[config.mk]
export PLATFORM = asap7
export DESIGN_NAME = issue_queue_param
export DESIGN_NICKNAME = d
export VERILOG_FILES = /design/src/rtl/iq_pkg.sv /design/src/rtl/iq_entry.sv /design/src/rtl/issue_queue_param.sv
export SDC_FILE = /design/constraint.sdc
export NUM_CORES = 1
export LEC_CHECK = 0
export BUFFER_PORTS_ARGS = -buffer_cell BUFx2_ASAP7_75t_R
export CORE_MARGIN = 1.5
export CORE_UTILIZATION = 50
export CORNER = BC
export CTS_BUF_LIST = BUFx8_ASAP7_75t_R
export CTS_CLUSTER_DIAMETER = 8
export CTS_CLUSTER_SIZE = 40
export DETAILED_ROUTE_END_ITERATION = 6
export GPL_ROUTABILITY_DRIVEN = 0
export GPL_TIMING_DRIVEN = 0
export PLACE_DENSITY = 0.74
export SYNTH_ARGS = -nofsm -noshare
export SYNTH_HDL_FRONTEND = slang
export SYNTH_SLANG_ARGS = --single-unit
[constraint.sdc]
# times in ps, capacitances in fF
create_clock -name Clk -period 1335 [get_ports Clk]
set_input_delay 200.25 -clock Clk [delete_from_list [all_inputs] [get_ports Clk]]
set_output_delay 200.25 -clock Clk [all_outputs]
set_load 0.5 [all_outputs]
[src/rtl/iq_pkg.sv]
// Shared types and helpers for the parametrised integer issue queue.
package iq_pkg;

    localparam int unsigned IQ_DEPTH  = 4;
    localparam int unsigned IQ_DATA_W = 32;
    localparam int unsigned IQ_TAG_W  = 5;
    localparam int unsigned IQ_OPC_W  = 4;
    localparam int unsigned IQ_SHF_W  = 5;

    // One queue entry's payload at the default field widths.
    typedef struct packed {
        logic [IQ_OPC_W-1:0]  opcode;
        logic [IQ_SHF_W-1:0]  shfamt;
        logic [IQ_TAG_W-1:0]  rd_tag;
        logic [IQ_TAG_W-1:0]  rs_tag;
        logic [IQ_TAG_W-1:0]  rt_tag;
        logic [IQ_DATA_W-1:0] rs_data;
        logic [IQ_DATA_W-1:0] rt_data;
        logic                 rs_val;
        logic                 rt_val;
    } iq_entry_t;

    // Ceiling log2; returns 0 for an argument of 0 or 1.
    function automatic int unsigned iq_clog2(input int unsigned v);
        int unsigned r;
        int unsigned x;
        r = 0;
        x = (v > 0) ? v - 1 : 0;
        while (x > 0) begin
            r = r + 1;
            x = x >> 1;
        end
        return r;
    endfunction

endpackage

[src/rtl/iq_entry.sv]
// Single issue-queue slot: holds, shifts in from the younger neighbour, or
// loads a dispatched entry, and snoops the CDB for operand wakeup.
module iq_entry
    import iq_pkg::*;
#(
    parameter int unsigned DATA_W = IQ_DATA_W,
    parameter int unsigned TAG_W  = IQ_TAG_W,
    parameter int unsigned OPC_W  = IQ_OPC_W,
    parameter int unsigned SHF_W  = IQ_SHF_W
) (
    input  logic              Clk,
    input  logic              Rst,
    input  logic              i_flush,
    input  logic              i_shift,
    input  logic              i_load,
    input  logic              i_up_valid,
    input  logic [OPC_W-1:0]  i_up_opcode,
    input  logic [SHF_W-1:0]  i_up_shfamt,
    input  logic [TAG_W-1:0]  i_up_rd_tag,
    input  logic [TAG_W-1:0]  i_up_rs_tag,
    input  logic [TAG_W-1:0]  i_up_rt_tag,
    input  logic [DATA_W-1:0] i_up_rs_data,
    input  logic [DATA_W-1:0] i_up_rt_data,
    input  logic              i_up_rs_val,
    input  logic              i_up_rt_val,
    input  logic [OPC_W-1:0]  i_dsp_opcode,
    input  logic [SHF_W-1:0]  i_dsp_shfamt,
    input  logic [TAG_W-1:0]  i_dsp_rd_tag,
    input  logic [TAG_W-1:0]  i_dsp_rs_tag,
    input  logic [TAG_W-1:0]  i_dsp_rt_tag,
    input  logic [DATA_W-1:0] i_dsp_rs_data,
    input  logic [DATA_W-1:0] i_dsp_rt_data,
    input  logic              i_dsp_rs_val,
    input  logic              i_dsp_rt_val,
    input  logic              i_cdb_valid,
    input  logic [TAG_W-1:0]  i_cdb_tag,
    input  logic [DATA_W-1:0] i_cdb_data,
    output logic              o_valid,
    output logic [OPC_W-1:0]  o_opcode,
    output logic [SHF_W-1:0]  o_shfamt,
    output logic [TAG_W-1:0]  o_rd_tag,
    output logic [TAG_W-1:0]  o_rs_tag,
    output logic [TAG_W-1:0]  o_rt_tag,
    output logic [DATA_W-1:0] o_rs_data,
    output logic [DATA_W-1:0] o_rt_data,
    output logic              o_rs_val,
    output logic              o_rt_val
);

    logic              r_valid;
    logic [OPC_W-1:0]  r_opcode;
    logic [SHF_W-1:0]  r_shfamt;
    logic [TAG_W-1:0]  r_rd_tag;
    logic [TAG_W-1:0]  r_rs_tag;
    logic [TAG_W-1:0]  r_rt_tag;
    logic [DATA_W-1:0] r_rs_data;
    logic [DATA_W-1:0] r_rt_data;
    logic              r_rs_val;
    logic              r_rt_val;

    logic              w_nx_valid;
    logic [OPC_W-1:0]  w_nx_opcode;
    logic [SHF_W-1:0]  w_nx_shfamt;
    logic [TAG_W-1:0]  w_nx_rd_tag;
    logic [TAG_W-1:0]  w_nx_rs_tag;
    logic [TAG_W-1:0]  w_nx_rt_tag;
    logic [DATA_W-1:0] w_nx_rs_data;
    logic [DATA_W-1:0] w_nx_rt_data;
    logic              w_nx_rs_val;
    logic              w_nx_rt_val;

    // Pick hold/shift source, apply CDB wakeup to it, then let a dispatch load override.
    always_comb begin
        w_nx_valid   = i_shift ? i_up_valid   : r_valid;
        w_nx_opcode  = i_shift ? i_up_opcode  : r_opcode;
        w_nx_shfamt  = i_shift ? i_up_shfamt  : r_shfamt;
        w_nx_rd_tag  = i_shift ? i_up_rd_tag  : r_rd_tag;
        w_nx_rs_tag  = i_shift ? i_up_rs_tag  : r_rs_tag;
        w_nx_rt_tag  = i_shift ? i_up_rt_tag  : r_rt_tag;
        w_nx_rs_data = i_shift ? i_up_rs_data : r_rs_data;
        w_nx_rt_data = i_shift ? i_up_rt_data : r_rt_data;
        w_nx_rs_val  = i_shift ? i_up_rs_val  : r_rs_val;
        w_nx_rt_val  = i_shift ? i_up_rt_val  : r_rt_val;

        if (i_cdb_valid && !w_nx_rs_val && (w_nx_rs_tag == i_cdb_tag)) begin
            w_nx_rs_data = i_cdb_data;
            w_nx_rs_val  = 1'b1;
        end
        if (i_cdb_valid && !w_nx_rt_val && (w_nx_rt_tag == i_cdb_tag)) begin
            w_nx_rt_data = i_cdb_data;
            w_nx_rt_val  = 1'b1;
        end

        if (i_load) begin
            w_nx_valid   = 1'b1;
            w_nx_opcode  = i_dsp_opcode;
            w_nx_shfamt  = i_dsp_shfamt;
            w_nx_rd_tag  = i_dsp_rd_tag;
            w_nx_rs_tag  = i_dsp_rs_tag;
            w_nx_rt_tag  = i_dsp_rt_tag;
            w_nx_rs_data = i_dsp_rs_data;
            w_nx_rt_data = i_dsp_rt_data;
            w_nx_rs_val  = i_dsp_rs_val;
            w_nx_rt_val  = i_dsp_rt_val;
        end

        if (i_flush) begin
            w_nx_valid = 1'b0;
        end
    end

    // Slot state register.
    always_ff @(posedge Clk or posedge Rst) begin
        if (Rst) begin
            r_valid   <= 1'b0;
            r_opcode  <= '0;
            r_shfamt  <= '0;
            r_rd_tag  <= '0;
            r_rs_tag  <= '0;
            r_rt_tag  <= '0;
            r_rs_data <= '0;
            r_rt_data <= '0;
            r_rs_val  <= 1'b0;
            r_rt_val  <= 1'b0;
        end else begin
            r_valid   <= w_nx_valid;
            r_opcode  <= w_nx_opcode;
            r_shfamt  <= w_nx_shfamt;
            r_rd_tag  <= w_nx_rd_tag;
            r_rs_tag  <= w_nx_rs_tag;
            r_rt_tag  <= w_nx_rt_tag;
            r_rs_data <= w_nx_rs_data;
            r_rt_data <= w_nx_rt_data;
            r_rs_val  <= w_nx_rs_val;
            r_rt_val  <= w_nx_rt_val;
        end
    end

    assign o_valid   = r_valid;
    assign o_opcode  = r_opcode;
    assign o_shfamt  = r_shfamt;
    assign o_rd_tag  = r_rd_tag;
    assign o_rs_tag  = r_rs_tag;
    assign o_rt_tag  = r_rt_tag;
    assign o_rs_data = r_rs_data;
    assign o_rt_data = r_rt_data;
    assign o_rs_val  = r_rs_val;
    assign o_rt_val  = r_rt_val;

endmodule

[src/rtl/issue_queue_param.sv]
// Collapsing, age-ordered integer issue queue with CDB wakeup, dispatch
// bypass, occupancy count and almost-full flag. Slot 0 is the oldest.
module issue_queue_param
    import iq_pkg::*;
#(
    parameter int unsigned DEPTH    = IQ_DEPTH,
    parameter int unsigned DATA_W   = IQ_DATA_W,
    parameter int unsigned TAG_W    = IQ_TAG_W,
    parameter int unsigned OPC_W    = IQ_OPC_W,
    parameter int unsigned SHF_W    = IQ_SHF_W,
    parameter int unsigned AFULL_TH = DEPTH - 1
) (
    input  logic                           Clk,
    input  logic                           Rst,
    input  logic                           Dispatch_Enable,
    input  logic [OPC_W-1:0]               Dispatch_Opcode,
    input  logic [SHF_W-1:0]               Dispatch_Shfamt,
    input  logic [TAG_W-1:0]               Dispatch_Rd_Tag,
    input  logic [DATA_W-1:0]              Dispatch_Rs_Data,
    input  logic [DATA_W-1:0]              Dispatch_Rt_Data,
    input  logic [TAG_W-1:0]               Dispatch_Rs_Tag,
    input  logic [TAG_W-1:0]               Dispatch_Rt_Tag,
    input  logic                           Dispatch_Rs_Data_Val,
    input  logic                           Dispatch_Rt_Data_Val,
    output logic                           IssueQue_Full,
    output logic                           IssueQue_AlmostFull,
    output logic [iq_clog2(DEPTH+1)-1:0]   IssueQue_Count,
    input  logic                           CDB_Valid,
    input  logic [TAG_W-1:0]               CDB_Tag,
    input  logic [DATA_W-1:0]              CDB_Data,
    output logic                           IssueQue_Ready,
    output logic [OPC_W-1:0]               IssueQue_Opcode,
    output logic [SHF_W-1:0]               IssueQue_Shfamt,
    output logic [TAG_W-1:0]               IssueQue_Rd_Tag,
    output logic [DATA_W-1:0]              IssueQue_Rs_Data,
    output logic [DATA_W-1:0]              IssueQue_Rt_Data,
    input  logic                           Issueblk_Issue,
    input  logic                           RB_Flush_Valid
);

    localparam int unsigned IDX_W = iq_clog2(DEPTH);
    localparam int unsigned CNT_W = iq_clog2(DEPTH + 1);

    logic [CNT_W-1:0]  r_count;

    logic              w_e_valid   [DEPTH];
    logic [OPC_W-1:0]  w_e_opcode  [DEPTH];
    logic [SHF_W-1:0]  w_e_shfamt  [DEPTH];
    logic [TAG_W-1:0]  w_e_rd_tag  [DEPTH];
    logic [TAG_W-1:0]  w_e_rs_tag  [DEPTH];
    logic [TAG_W-1:0]  w_e_rt_tag  [DEPTH];
    logic [DATA_W-1:0] w_e_rs_data [DEPTH];
    logic [DATA_W-1:0] w_e_rt_data [DEPTH];
    logic              w_e_rs_val  [DEPTH];
    logic              w_e_rt_val  [DEPTH];

    logic              w_up_valid   [DEPTH];
    logic [OPC_W-1:0]  w_up_opcode  [DEPTH];
    logic [SHF_W-1:0]  w_up_shfamt  [DEPTH];
    logic [TAG_W-1:0]  w_up_rd_tag  [DEPTH];
    logic [TAG_W-1:0]  w_up_rs_tag  [DEPTH];
    logic [TAG_W-1:0]  w_up_rt_tag  [DEPTH];
    logic [DATA_W-1:0] w_up_rs_data [DEPTH];
    logic [DATA_W-1:0] w_up_rt_data [DEPTH];
    logic              w_up_rs_val  [DEPTH];
    logic              w_up_rt_val  [DEPTH];

    logic [DEPTH-1:0]  w_rdy;
    logic [DEPTH-1:0]  w_shift;
    logic [DEPTH-1:0]  w_load;
    logic [IDX_W-1:0]  w_sel;
    logic              w_ready;
    logic              w_fire;
    logic              w_full;
    logic              w_accept;
    logic [CNT_W-1:0]  w_wr_idx;

    logic              w_dsp_rs_hit;
    logic              w_dsp_rt_hit;
    logic              w_dsp_rs_val;
    logic              w_dsp_rt_val;
    logic [DATA_W-1:0] w_dsp_rs_data;
    logic [DATA_W-1:0] w_dsp_rt_data;

    // Dispatch bypass: a waiting operand whose tag is on the CDB this cycle is captured directly.
    assign w_dsp_rs_hit  = CDB_Valid & ~Dispatch_Rs_Data_Val & (Dispatch_Rs_Tag == CDB_Tag);
    assign w_dsp_rt_hit  = CDB_Valid & ~Dispatch_Rt_Data_Val & (Dispatch_Rt_Tag == CDB_Tag);
    assign w_dsp_rs_val  = Dispatch_Rs_Data_Val | w_dsp_rs_hit;
    assign w_dsp_rt_val  = Dispatch_Rt_Data_Val | w_dsp_rt_hit;
    assign w_dsp_rs_data = w_dsp_rs_hit ? CDB_Data : Dispatch_Rs_Data;
    assign w_dsp_rt_data = w_dsp_rt_hit ? CDB_Data : Dispatch_Rt_Data;

    // Slot array; each slot shifts in from its younger neighbour, the top slot from an empty entry.
    for (genvar g = 0; g < DEPTH; g++) begin : g_slot
        if (g == DEPTH - 1) begin : g_last
            assign w_up_valid[g]   = 1'b0;
            assign w_up_opcode[g]  = '0;
            assign w_up_shfamt[g]  = '0;
            assign w_up_rd_tag[g]  = '0;
            assign w_up_rs_tag[g]  = '0;
            assign w_up_rt_tag[g]  = '0;
            assign w_up_rs_data[g] = '0;
            assign w_up_rt_data[g] = '0;
            assign w_up_rs_val[g]  = 1'b0;
            assign w_up_rt_val[g]  = 1'b0;
        end else begin : g_mid
            assign w_up_valid[g]   = w_e_valid[g+1];
            assign w_up_opcode[g]  = w_e_opcode[g+1];
            assign w_up_shfamt[g]  = w_e_shfamt[g+1];
            assign w_up_rd_tag[g]  = w_e_rd_tag[g+1];
            assign w_up_rs_tag[g]  = w_e_rs_tag[g+1];
            assign w_up_rt_tag[g]  = w_e_rt_tag[g+1];
            assign w_up_rs_data[g] = w_e_rs_data[g+1];
            assign w_up_rt_data[g] = w_e_rt_data[g+1];
            assign w_up_rs_val[g]  = w_e_rs_val[g+1];
            assign w_up_rt_val[g]  = w_e_rt_val[g+1];
        end

        assign w_rdy[g] = w_e_valid[g] & w_e_rs_val[g] & w_e_rt_val[g];

        iq_entry #(
            .DATA_W (DATA_W),
            .TAG_W  (TAG_W),
            .OPC_W  (OPC_W),
            .SHF_W  (SHF_W)
        ) u_entry (
            .Clk           (Clk),
            .Rst           (Rst),
            .i_flush       (RB_Flush_Valid),
            .i_shift       (w_shift[g]),
            .i_load        (w_load[g]),
            .i_up_valid    (w_up_valid[g]),
            .i_up_opcode   (w_up_opcode[g]),
            .i_up_shfamt   (w_up_shfamt[g]),
            .i_up_rd_tag   (w_up_rd_tag[g]),
            .i_up_rs_tag   (w_up_rs_tag[g]),
            .i_up_rt_tag   (w_up_rt_tag[g]),
            .i_up_rs_data  (w_up_rs_data[g]),
            .i_up_rt_data  (w_up_rt_data[g]),
            .i_up_rs_val   (w_up_rs_val[g]),
            .i_up_rt_val   (w_up_rt_val[g]),
            .i_dsp_opcode  (Dispatch_Opcode),
            .i_dsp_shfamt  (Dispatch_Shfamt),
            .i_dsp_rd_tag  (Dispatch_Rd_Tag),
            .i_dsp_rs_tag  (Dispatch_Rs_Tag),
            .i_dsp_rt_tag  (Dispatch_Rt_Tag),
            .i_dsp_rs_data (w_dsp_rs_data),
            .i_dsp_rt_data (w_dsp_rt_data),
            .i_dsp_rs_val  (w_dsp_rs_val),
            .i_dsp_rt_val  (w_dsp_rt_val),
            .i_cdb_valid   (CDB_Valid),
            .i_cdb_tag     (CDB_Tag),
            .i_cdb_data    (CDB_Data),
            .o_valid       (w_e_valid[g]),
            .o_opcode      (w_e_opcode[g]),
            .o_shfamt      (w_e_shfamt[g]),
            .o_rd_tag      (w_e_rd_tag[g]),
            .o_rs_tag      (w_e_rs_tag[g]),
            .o_rt_tag      (w_e_rt_tag[g]),
            .o_rs_data     (w_e_rs_data[g]),
            .o_rt_data     (w_e_rt_data[g]),
            .o_rs_val      (w_e_rs_val[g]),
            .o_rt_val      (w_e_rt_val[g])
        );
    end

    // Oldest-first select: lowest ready index wins, slot 0 when nothing is ready.
    always_comb begin
        w_sel   = '0;
        w_ready = 1'b0;
        for (int i = int'(DEPTH) - 1; i >= 0; i--) begin
            if (w_rdy[i]) begin
                w_sel   = IDX_W'(i);
                w_ready = 1'b1;
            end
        end
    end

    assign w_fire   = Issueblk_Issue & w_ready;
    assign w_full   = (r_count == CNT_W'(DEPTH)) & ~w_fire;
    assign w_accept = Dispatch_Enable & ~w_full & ~RB_Flush_Valid;
    assign w_wr_idx = r_count - CNT_W'(w_fire);

    // Collapse slots at and above the issued one; land a dispatch just past the surviving entries.
    always_comb begin
        w_shift = '0;
        w_load  = '0;
        for (int i = 0; i < int'(DEPTH); i++) begin
            w_shift[i] = w_fire & (IDX_W'(i) >= w_sel);
            w_load[i]  = w_accept & (CNT_W'(i) == w_wr_idx);
        end
    end

    // Occupancy counter; flush empties the queue.
    always_ff @(posedge Clk or posedge Rst) begin
        if (Rst) begin
            r_count <= '0;
        end else if (RB_Flush_Valid) begin
            r_count <= '0;
        end else begin
            r_count <= r_count + CNT_W'(w_accept) - CNT_W'(w_fire);
        end
    end

    assign IssueQue_Full       = w_full;
    assign IssueQue_AlmostFull = (r_count >= CNT_W'(AFULL_TH));
    assign IssueQue_Count      = r_count;
    assign IssueQue_Ready      = w_ready;
    assign IssueQue_Opcode     = w_e_opcode[w_sel];
    assign IssueQue_Shfamt     = w_e_shfamt[w_sel];
    assign IssueQue_Rd_Tag     = w_e_rd_tag[w_sel];
    assign IssueQue_Rs_Data    = w_e_rs_data[w_sel];
    assign IssueQue_Rt_Data    = w_e_rt_data[w_sel];

endmodule

==> reports/summary.md, run 1 <==
The number of resized instances in the post-cts repair step was 0; the maximum number of pins on one net before global-route repair was 59. The run finished with clean final reports. The run gives 9550 microns as the half-perimeter wire length of the detailed placement result.

The final period utilization works out to 0.435. For the hold buffer count at CTS, the log shows 0. The number of design-rule violations left by the first detailed-router iteration is 882. TritonCTS built the clock tree. The endpoint class of the critical path is an output port. A synthesized cell averages 0.134 sq um.

STA classifies the critical path startpoint as a flop. The core region is 738 sq um. The run gives 4,004 as the number of filler cells placed in the layout. The adder-cell share of the synthesized area is 0.000545. Global routing finished with a remaining overflow of 0.

Setup violations remaining at the end of the flow were counted as 0. Most prevalent standard cell on the critical path: BUFx2. Total via count after detailed routing: 33.3k. IR analysis of the VDD net gives a maximum drop of 2.33 mV. The synthesized flop and latch total was 367.

In the layout the commonest cells are 429 x BUFx2, 367 x DFFASRHQNx1, 367 x TIEHIx1. Clock latency on the worst-skew pair, taken at its later pin, is 68 ps. Summing all multi-input logic gate instances after layout gives 204 sq um. The all-layer global routing usage was 0.161; the number of buffers inserted to repair setup after CTS was 0. The post-synthesis simple-gate area fraction works out to 0.183.

The compound-cell area share of the yosys netlist was 0.348; the number of nets in the final layout was 3,511. Input and output buffers added on the ports amount to 180. The first global-routing pass estimated 18,300 microns of wire. For the count of placed standard cells in the final layout, fillers left out, the log shows 3,651. The largest incremental delay on the critical path was 61 ps; the sum of negative setup slack was 0 ps. Summed over all nets, the switching power comes to 1.02 mW. The xor and xnor fraction of the mapped netlist area was 0.0129; the number of buffer and inverter stages on the critical path was 5. At the pin with the least slew margin, the transition time is 127 ps. The sequential share of the synthesized area came out at 0.371. The longest clock path from root to sink contains 3 buffers.

In this run the power density over the cells is 5880 nW/um^2. The clock period could shrink to 580 ps. For the via count of the first global-routing pass, the log shows 29.3k.

The synthesized netlist cell count is 2,787. The cell area after technology mapping came out at 375 sq um. Derived from the worst setup path, the maximum achievable clock frequency is 1720 MHz.

The finished cells cover 424 sq um. Post-CTS clock slew at the launch and capture registers of the worst setup and hold paths: 16 ps. Of all nets on the critical path, the largest fanout is 10. The category of cells accounting for the largest share of critical-path delay was buffers and inverters.

The class of the most critical hold timing path was flop to flop. The clock tree synthesis step divided the H-tree into 2 levels. The proportion of power drawn by combinational gates is 0.536, and the residual DRC count is 0.

The initialized floorplan defines 100 standard-cell rows. The share of layout cells above drive strength 1 is 0.288. The clock network fraction of design power came out at 0.125. The switching share of total power was 0.409.

In this run the cell area measured after placement is 414 sq um. Setup repair after global routing left no endpoint under its margin. The number of primary I/O pins is 217, and the internal power is 1.47 mW.

The die extent in x was 30.4 microns. Compared with the post-synthesis result, the final layout area differs by 13.0%. The tools report the worst slew margin relative to its limit as 0.602. The clock arrives with 5.21 ps of skew.

Once placement completed, the tool counted placed cells totaling 3,592. The critical path is of the flop to output port type. The number of library cell types mapped by synthesis was 40; the die extent in y was 30.4 microns. By area, the combinational part of the netlist is dominated by compound AO/OA/AOI/OAI gates. The largest individual stage delay along the critical path comes from the cell DFFASRHQNx1.

Dividing the detail-routed wire length by the instance count gives 3.54 microns. The synthesis warning total was 1; the total iterations of the first detailed-routing run was 6. After detailed routing, the number of vias per cell comes to 9.13. The number of clock sinks is 367, and the wire length reported by the detailed router is 12,900 microns. The signal on the critical path passes through OA33x2, BUFx4f, BUFx3, AND2x2, BUFx2, BUFx2, NAND2x1, OA211x2, AO21x1, BUFx2. For the final number of max-transition violations, the log shows 0. The tools report the count of max-cap constraint violations as 0.

The sequential group share of total power came out at 0.339. The tree is rooted in a BUFx8. The critical path data arrival time is 380 ps. Leaving out fill and tap cells, the most frequent cell in the layout is BUFx2. The total die area was 923 sq um. The flip-flop and latch area is 139 sq um. The logs give 0 for the final-report hold violation count and 0 for the number of antenna-violating nets in the routed design. Final antenna diode count: 0. Data on the critical path is required at its endpoint by 1135 ps. Clock tree synthesis inserted a total of 34 buffers.

The leakage power was 223 nW; the starting density of the core was 0.508.
cells by family (layout without fill, tap and decap cells):
logic type	Yosys count	in the layout
buffers and inverters	496	743
AND/OR/NAND/NOR	764	764
flip-flops	367	367
other	1	367
AO/OA/AOI/OAI	1128	1128
adder cells (fa/ha/maj)	1	1
XOR/XNOR	30	30
synth_stat cells:
| master | number | share of area |
|---|---|---|
| AND2x2 | 30 | 0.0070 |
| AND3x1 | 184 | 0.043 |
| AND4x1 | 9 | 0.0025 |
| AND4x2 | 1 | 0.00031 |
| AND5x2 | 2 | 0.0016 |
| AO21x1 | 258 | 0.060 |
| AO221x1 | 35 | 0.014 |
| AO222x2 | 1 | 0.00047 |
| AO22x1 | 64 | 0.022 |
| AO32x1 | 64 | 0.020 |
| AOI211x1 | 10 | 0.0047 |
| AOI21x1 | 247 | 0.077 |
| AOI221x1 | 67 | 0.036 |
| BUFx2 | 249 | 0.048 |
| BUFx3 | 40 | 0.0093 |
| BUFx4f | 4 | 0.0012 |
| BUFx6f | 4 | 0.0016 |
| DFFASRHQNx1 | 367 | 0.37 |
| FAx1 | 1 | 0.00054 |
| INVx1 | 199 | 0.023 |
| NAND2x1 | 365 | 0.085 |
| NAND3x1 | 4 | 0.0017 |
| NOR2x1 | 79 | 0.018 |
| NOR2x2 | 1 | 0.00039 |
| NOR3x1 | 10 | 0.0043 |
| NOR3x2 | 1 | 0.00078 |
| OA211x2 | 195 | 0.061 |
| OA21x2 | 155 | 0.042 |
| OA22x2 | 2 | 0.00078 |
| OA33x2 | 5 | 0.0019 |
| OAI21x1 | 24 | 0.0075 |
| OAI22x1 | 1 | 0.00039 |
| OR2x2 | 13 | 0.0030 |
| OR3x1 | 62 | 0.014 |
| OR4x1 | 2 | 0.00054 |
| OR5x1 | 1 | 0.00031 |
| TIEHIx1 | 1 | 0.00012 |
| XNOR2x1 | 1 | 0.00047 |
| XNOR2x2 | 24 | 0.010 |
| XOR2x2 | 5 | 0.0021 |
registers in the layout, summed over array words and instances, names as in the netlist:
signal / flops
g_slot.u_entry.o_rt_tag: 20
g_slot.u_entry.o_shfamt: 20
g_slot.u_entry.o_rs_tag: 20
g_slot.u_entry.o_rs_val: 4
g_slot.u_entry.o_valid: 4
IssueQue_Count: 3
g_slot.u_entry.o_rt_data: 128
g_slot.u_entry.o_rt_val: 4
g_slot.u_entry.o_rd_tag: 20
g_slot.u_entry.o_rs_data: 128
g_slot.u_entry.o_opcode: 16
metal layers:
layer	GRT usage	routed length [microns]	up-vias
M1	-	-	10738
M2	0.339	3630	17999
M3	0.333	6290	3956
M4	0.0634	2270	609
M5	0.0522	680	33
M6	0.00249	33	8
M7	0.00240	22	-
per-stage QoR:
step	setup WS (ps)	hold slack (ps)	utilization	total power, mW
2_1_floorplan	431	42.4	-	1.89
3_3_place_gp	169	43.7	0.557	2.16
3_5_place_dp	802	44.0	0.561	2.16
4_1_cts	761	44.5	0.574	2.47
5_1_grt	751	45.7	0.574	2.55
6_report	755	44.5	0.574	2.49
power by group through the flow:
stage | registers [mW] | logic [mW] | clock network, mW
floorplan | 0.843 | 1.05 | 0
global placement | 0.868 | 1.29 | 0
detailed placement | 0.851 | 1.31 | 0
CTS | 0.841 | 1.32 | 0.308
global route | 0.853 | 1.37 | 0.322
finish | 0.845 | 1.33 | 0.311
layout make-up:
class | instances | share of cell area
plain buffers | 297 | 0.0536
clock buffers | 39 | 0.0161
clock inverters | 20 | 0.00682
inverters | 199 | 0.0206
multi-input cells | 1923 | 0.482
flip-flops and latches | 367 | 0.328
well taps | 251 | 0.0173
tie cells | 367 | 0.0379
repair buffers | 188 | 0.0370
path summary, 6_finish.rpt:
check | startpoint | endpoint | slack (ps) | cells after the start
hold reg to reg | g_slot[0].u_entry.o_rt_data[19] | g_slot[0].u_entry.o_rt_data[19] | 44 | 1
min in group asynchronous | Rst | g_slot[3].u_entry.o_rd_tag[0] | 139 | 2
max in group asynchronous | Rst | g_slot[0].u_entry.o_rt_data[22] | 1026 | 5
hold / removal | g_slot[0].u_entry.o_rt_data[19] | g_slot[0].u_entry.o_rt_data[19] | 44 | 1
setup / recovery | g_slot[1].u_entry.o_rt_val | IssueQue_Rs_Data[22] | 755 | 10
setup reg to reg | g_slot[1].u_entry.o_rt_val | g_slot[1].u_entry.o_rs_data[13] | 952 | 11
No activity file was read; power rests on OpenSTA's default activity.
==> inputs of run 2 (changes only) <==
==> constraint.sdc (replaced) <==
# times in ps, capacitances in fF
create_clock -name Clk -period 600 [get_ports Clk]
set_input_delay 90 -clock Clk [delete_from_list [all_inputs] [get_ports Clk]]
set_output_delay 90 -clock Clk [all_outputs]
set_load 0.5 [all_outputs]
==> reports/summary.md, run 2 (synthesized netlist as in run 1, its figures left out) <==
The tools report the number of primary I/O pins as 217 (unchanged). Endpoint class of the critical path: an output port. The number of H-tree levels was 2 (unchanged). The worst setup path is of the flop to output port kind. The mean routed wirelength per cell is 3.56 microns (+0.43%).

The tools report the sequential group share of total power as 0.339 (about the same). The root buffer cell was BUFx8. The final critical-path setup slack came out at 133 ps (-622 ps).

The hold slack was 26.9 ps (-17.6 ps). The run finished with clean final reports. The logs give 13,000 microns (+0.40%) for the wire length reported by the detailed router and 0.508 (unchanged) for the starting density of the core.

The source-to-sink clock delay at the later pin of the worst-skew pair was 68 ps (about the same); the peak supply drop was 5.09 mV (+120%). The net switching power of the design came out at 2.27 mW (+120%). The total via count after detailed routing is 33.4k (+0.23%), and the number of resized instances in the post-cts repair step is 0 (unchanged). The leakage power is 222 nW (-0.51%). The die extent in x was 30.4 microns (unchanged); the count of placed standard cells in the final layout, fillers left out was 3,650 (-0.027%). The instance count after placement with tap cells included came out at 3,588 (-0.11%). The worst slew margin relative to its limit came out at 0.327 (-0.276).

The via count of the first global-routing pass was 29.6k (+1.1%); the wire length of the first global-routing pass was 18,500 microns (+1.1%). The library cell used most frequently in the layout, excluding fill and tap cells, is BUFx2. The logs give 98 (+66%) for the maximum number of pins on one net before global-route repair and 377 ps (-3 ps) for the critical path data arrival time. The number of I/O port buffers came out at 180 (unchanged). The post-CTS clock slew at the launch and capture registers of the worst setup and hold paths is 17 ps (+2 ps). The tools report the type of origin of the critical path as a flop.

The tools report the clock network fraction of design power as 0.126 (about the same). TritonCTS built the clock tree. Setup repair after global routing left no endpoint under its margin. Class of the most critical hold timing path: primary input to async pin. For the sum of negative setup slack, the log shows 0 ps (unchanged). The die extent in y was 30.4 microns (unchanged). The core area is 738 sq um (unchanged), and the total power density per cell area is 13,100 nW/um^2 (+120%). The logs give 0 (unchanged) for the sum of overflow across all layers after global routing and 413 sq um (-0.30%) for the standard cell area after detailed placement. For the final core utilization, the log shows 0.572 (-0.00204). Based on the critical path, the design can be clocked at up to 2140 MHz. The logs give 0 (unchanged) for the final number of max-transition violations and 3 (unchanged) for the maximum clock insertion buffer count.

The number of clock sinks came out at 367 (unchanged). The final-report hold violation count is 0 (unchanged). Relative to the synthesized area, the layout overhead comes to 12.6%. The half-perimeter wire length of the detailed placement result was 9500 microns (-0.55%); the share of layout cells above drive strength 1 was 0.287 (-0.000504). The run gives 0 (unchanged) as the hold buffer count at CTS. The logs give 0.535 (about the same) for the proportion of power drawn by combinational gates and 0.162 (+0.00120) for the all-layer global routing usage. The final period utilization is 0.779, and the count of final setup violators is 0 (unchanged). For the count of max-cap constraint violations, the log shows 0 (unchanged). The library cells used most frequently in the layout, excluding fill and tap cells, are 429 x BUFx2, 367 x DFFASRHQNx1, 367 x TIEHIx1. The worst slack at placement was 184 ps (-618 ps). The slew at the pin with the worst max-slew slack works out to 215 ps (+88.2 ps).

The switching share of total power was 0.410 (about the same); the number of core rows was 100 (unchanged). For the number of buffers added by the clock tree synthesis step, the log shows 34 (unchanged). The run gives 3.27 mW (+120%) as the internal power.

The total iterations of the first detailed-routing run was 6 (unchanged); the number of antenna-violating nets in the routed design was 0 (unchanged). The run gives 893 (+1.2%) as the number of design-rule violations left by the first detailed-router iteration. The biggest fanout along the worst timing path is 10 (unchanged). Final antenna diode count: 0 (unchanged). The final critical delay including setup and external delays is 467 ps, and the sum of internal, switching and leakage power is 5.54 mW (+120%). The post-route standard cell area excluding fillers was 422 sq um (-0.35%). The worst setup skew after layout is 4.81 ps (-0.400 ps). The number of buffers inserted to repair setup after CTS is 0 (unchanged). The logs give 923 sq um (unchanged) for the total die area and 0 (unchanged) for the residual DRC count. The required time at the worst-slack endpoint is 510 ps (-625 ps), and the average vias per placed instance is 9.16 (+0.26%). The number of nets in the final layout is 3,507 (-0.11%).
## run 2: worst paths after layout
path,start,to,slack (ps),cells after the start
min reg2reg,g_slot[0].u_entry.o_rt_data[19],g_slot[0].u_entry.o_rt_data[19],44,1
min in group Clk,RB_Flush_Valid,g_slot[2].u_entry.o_valid,33,2
min,Rst,g_slot[3].u_entry.o_rd_tag[0],27,2
max,g_slot[1].u_entry.o_rt_val,IssueQue_Rs_Data[26],133,10
max reg2reg,g_slot[1].u_entry.o_rt_val,g_slot[1].u_entry.o_rs_data[17],215,11
max in group asynchronous,Rst,g_slot[0].u_entry.o_rt_data[14],409,4
## run 2: worst max-delay path, stage by stage, from the launching register on
cell,delay [ps]
DFFASRHQNx1,61
OA33x2,36
BUFx4f,19
BUFx3,26
AND2x2,24
BUFx2,28
BUFx2,38
NAND2x1,17
OA211x2,21
AO21x1,15
BUFx2,15
## run 2: power by group through the flow
stage | Sequential [mW] | Combinational (mW) | Clock, mW
global placement | 1.91 | 2.87 | 0
global route | 1.90 | 3.06 | 0.721
floorplan | 1.86 | 2.34 | 0
finish | 1.88 | 2.97 | 0.699
detailed placement | 1.89 | 2.92 | 0
CTS | 1.87 | 2.93 | 0.692
## run 2: area by class of cell
| type | instances | area [sq um] |
|---|---|---|
| well taps | 251 | 7.32 |
| clock inverters | 23 | 2.62 |
| inverters | 199 | 8.78 |
| fillers | 3905 | 316 |
| tie cells | 367 | 16.1 |
| flip-flops and latches | 367 | 139 |
| clock buffers | 39 | 6.82 |
| multi-input cells | 1923 | 204 |
| repair buffers | 184 | 14.4 |
| plain buffers | 297 | 22.7 |
## run 2: layer usage
layer | track usage | up-vias | wire, microns
M7 | 0.00120 | - | 12
M6 | 0.0000654 | 6 | 9
M5 | 0.0529 | 26 | 662
M4 | 0.0701 | 541 | 2360
M3 | 0.333 | 3921 | 6290
M2 | 0.340 | 18192 | 3650
M1 | - | 10733 | -
==> inputs of run 3 (changes only) <==
==> constraint.sdc (replaced) <==
# times in ps, capacitances in fF
create_clock -name Clk -period 430 [get_ports Clk]
set_input_delay 64.5 -clock Clk [delete_from_list [all_inputs] [get_ports Clk]]
set_output_delay 64.5 -clock Clk [all_outputs]
set_load 0.5 [all_outputs]
==> reports/summary.md, run 3 (synthesized netlist as in run 1, its figures left out) <==
The run finished with clean final reports. The logs give 7.77 mW (+40%) for the sum of internal, switching and leakage power and 0.508 (unchanged) for the starting density of the core. The run gives 0 (unchanged) as the count of final setup violators.

The endpoint class of the critical path is an output port. STA classifies the critical path startpoint as a flop. The number of I/O port buffers works out to 180 (unchanged). Total power density per cell area: 18,300 nW/um^2 (+40%). The number of clock sinks was 367 (unchanged).

TritonCTS built the clock tree. The wire length on M2 is 3660 microns (+0.47%). The worst path needs 430 ps of the cycle, external delays included. The class of the most critical hold timing path is primary input to flop. The biggest fanout along the worst timing path was 10 (unchanged); the maximum number of pins on one net before global-route repair was 98 (unchanged).

The tools report the final antenna diode count as 0 (unchanged). From synthesis to final layout, the design area changed by 13.0%. Number of nets in the final layout: 3,522 (+0.43%). The logs give 7 (+1) for the total iterations of the first detailed-routing run and 68 ps (about the same) for the source-to-sink clock delay at the later pin of the worst-skew pair. The tools report the hold slack as 7.32 ps (-19.5 ps). Static timing analysis puts the maximum clock frequency at 2330 MHz. Required time at the worst-slack endpoint: 366 ps (-145 ps). The worst slack at placement was 39.7 ps (-144 ps). The run gives 217 (unchanged) as the number of primary I/O pins.

The slew at the pin with the worst max-slew slack is 223 ps (+7.24 ps), and the worst slew margin relative to its limit is 0.304 (-0.0226). The instance count after placement with tap cells included is 3,588 (unchanged). The final critical-path setup slack was 0.166 ps (-133 ps); the standard cell area after detailed placement was 413 sq um (unchanged). The final period utilization was 1.00.

The via count of the first global-routing pass is 29.6k (-0.037%), and the share of layout cells above drive strength 1 is 0.291 (+0.00342). Count of max-cap constraint violations: 0 (unchanged). Setup repair after global routing could not meet its margin everywhere. The leakage power is 223 nW (+0.77%). The total die area was 923 sq um (unchanged). Count of placed standard cells in the final layout, fillers left out: 3,665 (+0.41%).

The cell sitting at the root of the clock tree is a BUFx8. The tools report the worst setup skew after layout as 5.33 ps (+0.516 ps). Residual DRC count: 0 (unchanged). The core area is 738 sq um (unchanged), and the number of buffers added by the clock tree synthesis step is 34 (unchanged). The run gives 935 (+4.7%) as the number of design-rule violations left by the first detailed-router iteration. The top cell types in the final layout, fill and taps aside, are 418 x BUFx2, 367 x DFFASRHQNx1, 367 x TIEHIx1. The total via count after detailed routing was 33.5k (+0.38%); the number of antenna-violating nets in the routed design was 0 (unchanged). The peak supply drop was 7.09 mV (+39%); the critical path data arrival time was 365 ps (-12 ps). The sum of M3 wire segment lengths after detailed routing was 6310 microns (+0.25%). The run gives 0 (unchanged) as the sum of overflow across all layers after global routing. The number of H-tree levels came out at 2 (unchanged).

The run gives 2340 microns (-0.72%) as the length of routed M4 wiring. The number of core rows came out at 100 (unchanged). The die extent in x was 30.4 microns (unchanged). The final number of max-transition violations was 0 (unchanged); the die extent in y was 30.4 microns (unchanged).

The mean routed wirelength per cell was 3.54 microns (-0.36%); the final-report hold violation count was 0 (unchanged). The all-layer global routing usage was 0.162 (about the same); the half-perimeter wire length of the detailed placement result was 9500 microns (unchanged). For the wire length of the first global-routing pass, the log shows 18,500 microns (about the same).

The average vias per placed instance came out at 9.15 (about the same). The wire length reported by the detailed router is 13,000 microns (about the same). Maximum clock insertion buffer count: 3 (unchanged). The post-route standard cell area excluding fillers is 424 sq um (+0.37%), and the post-CTS clock slew at the launch and capture registers of the worst setup and hold paths is 16 ps (about the same).

The worst setup path is of the flop to output port kind. The library cell used most frequently in the layout, excluding fill and tap cells, is BUFx2.
[run 3: routing by layer]
metal / share of wire / GRT usage / vias up
M5: 0.050 / 0.0519 / 30
M3: 0.49 / 0.334 / 3952
M7: 0.0014 / 0.00120 / -
M2: 0.28 / 0.341 / 18249
M6: 0.00085 / 0.0000654 / 10
M4: 0.18 / 0.0698 / 542
M1: - / - / 10764
[run 3: report_power, final]
part / total [mW] / internal, mW / leakage [nW] / switching, mW
Sequential: 2.61 / 2.13 / 42.9 / 0.489
Clock: 0.975 / 0.445 / 7.45 / 0.530
Combinational: 4.18 / 2.03 / 173 / 2.16
[run 3: final timing paths]
check | start | to | slack, ps | cells after the start
max in group asynchronous | Rst | g_slot[1].u_entry.o_rs_data[15] | 231 | 5
min in group asynchronous | Rst | g_slot[3].u_entry.o_rd_tag[0] | 14 | 3
worst max-delay path | g_slot[0].u_entry.o_valid | IssueQue_Rs_Data[29] | 0.2 | 9
worst min register to register | g_slot[0].u_entry.o_rt_data[19] | g_slot[0].u_entry.o_rt_data[19] | 44 | 1
worst max register to register | g_slot[2].u_entry.o_rs_val | g_slot[2].u_entry.o_rt_data[20] | 44 | 11
worst min-delay path | RB_Flush_Valid | g_slot[2].u_entry.o_valid | 7 | 2
[run 3: per-stage QoR]
stage / TNS, ps / util
2_1_floorplan: 0 / -
3_3_place_gp: -39691 / 0.557
3_5_place_dp: 0 / 0.559
4_1_cts: 0 / 0.572
5_1_grt: -13.9 / 0.574
6_report: 0 / 0.574
[run 3: layout make-up]
cell class / instances / area [sq um]
plain buffers: 297 / 22.9
clock buffers: 39 / 6.82
clock inverters: 23 / 2.62
fillers: 3901 / 314
inverters: 199 / 8.78
multi-input cells: 1923 / 204
flip-flops and latches: 367 / 139
well taps: 251 / 7.32
tie cells: 367 / 16.1
repair buffers: 199 / 15.7
[run 3: worst max-delay path, cell delays in order, from the launching register on]
cell         delay, ps
DFFASRHQNx1         52
BUFx3               20
NOR3x1              24
BUFx2               35
NOR2x2              26
BUFx2               32
BUFx2               28
OA211x2             32
AO21x1              21
BUFx2               16
[run 3: what timing repair did]
| action | in CTS | in global routing |
|---|---|---|
| hold buffers | 0 | 1 |
| setup endpoints to repair | 20 | 72 |
| pin swaps | 0 | 0 |
| gates resized for setup | 3 | 11 |
| gates cloned | 0 | 0 |
| setup buffers | 1 | 13 |
| endpoints found under the hold margin | 0 | 1 |
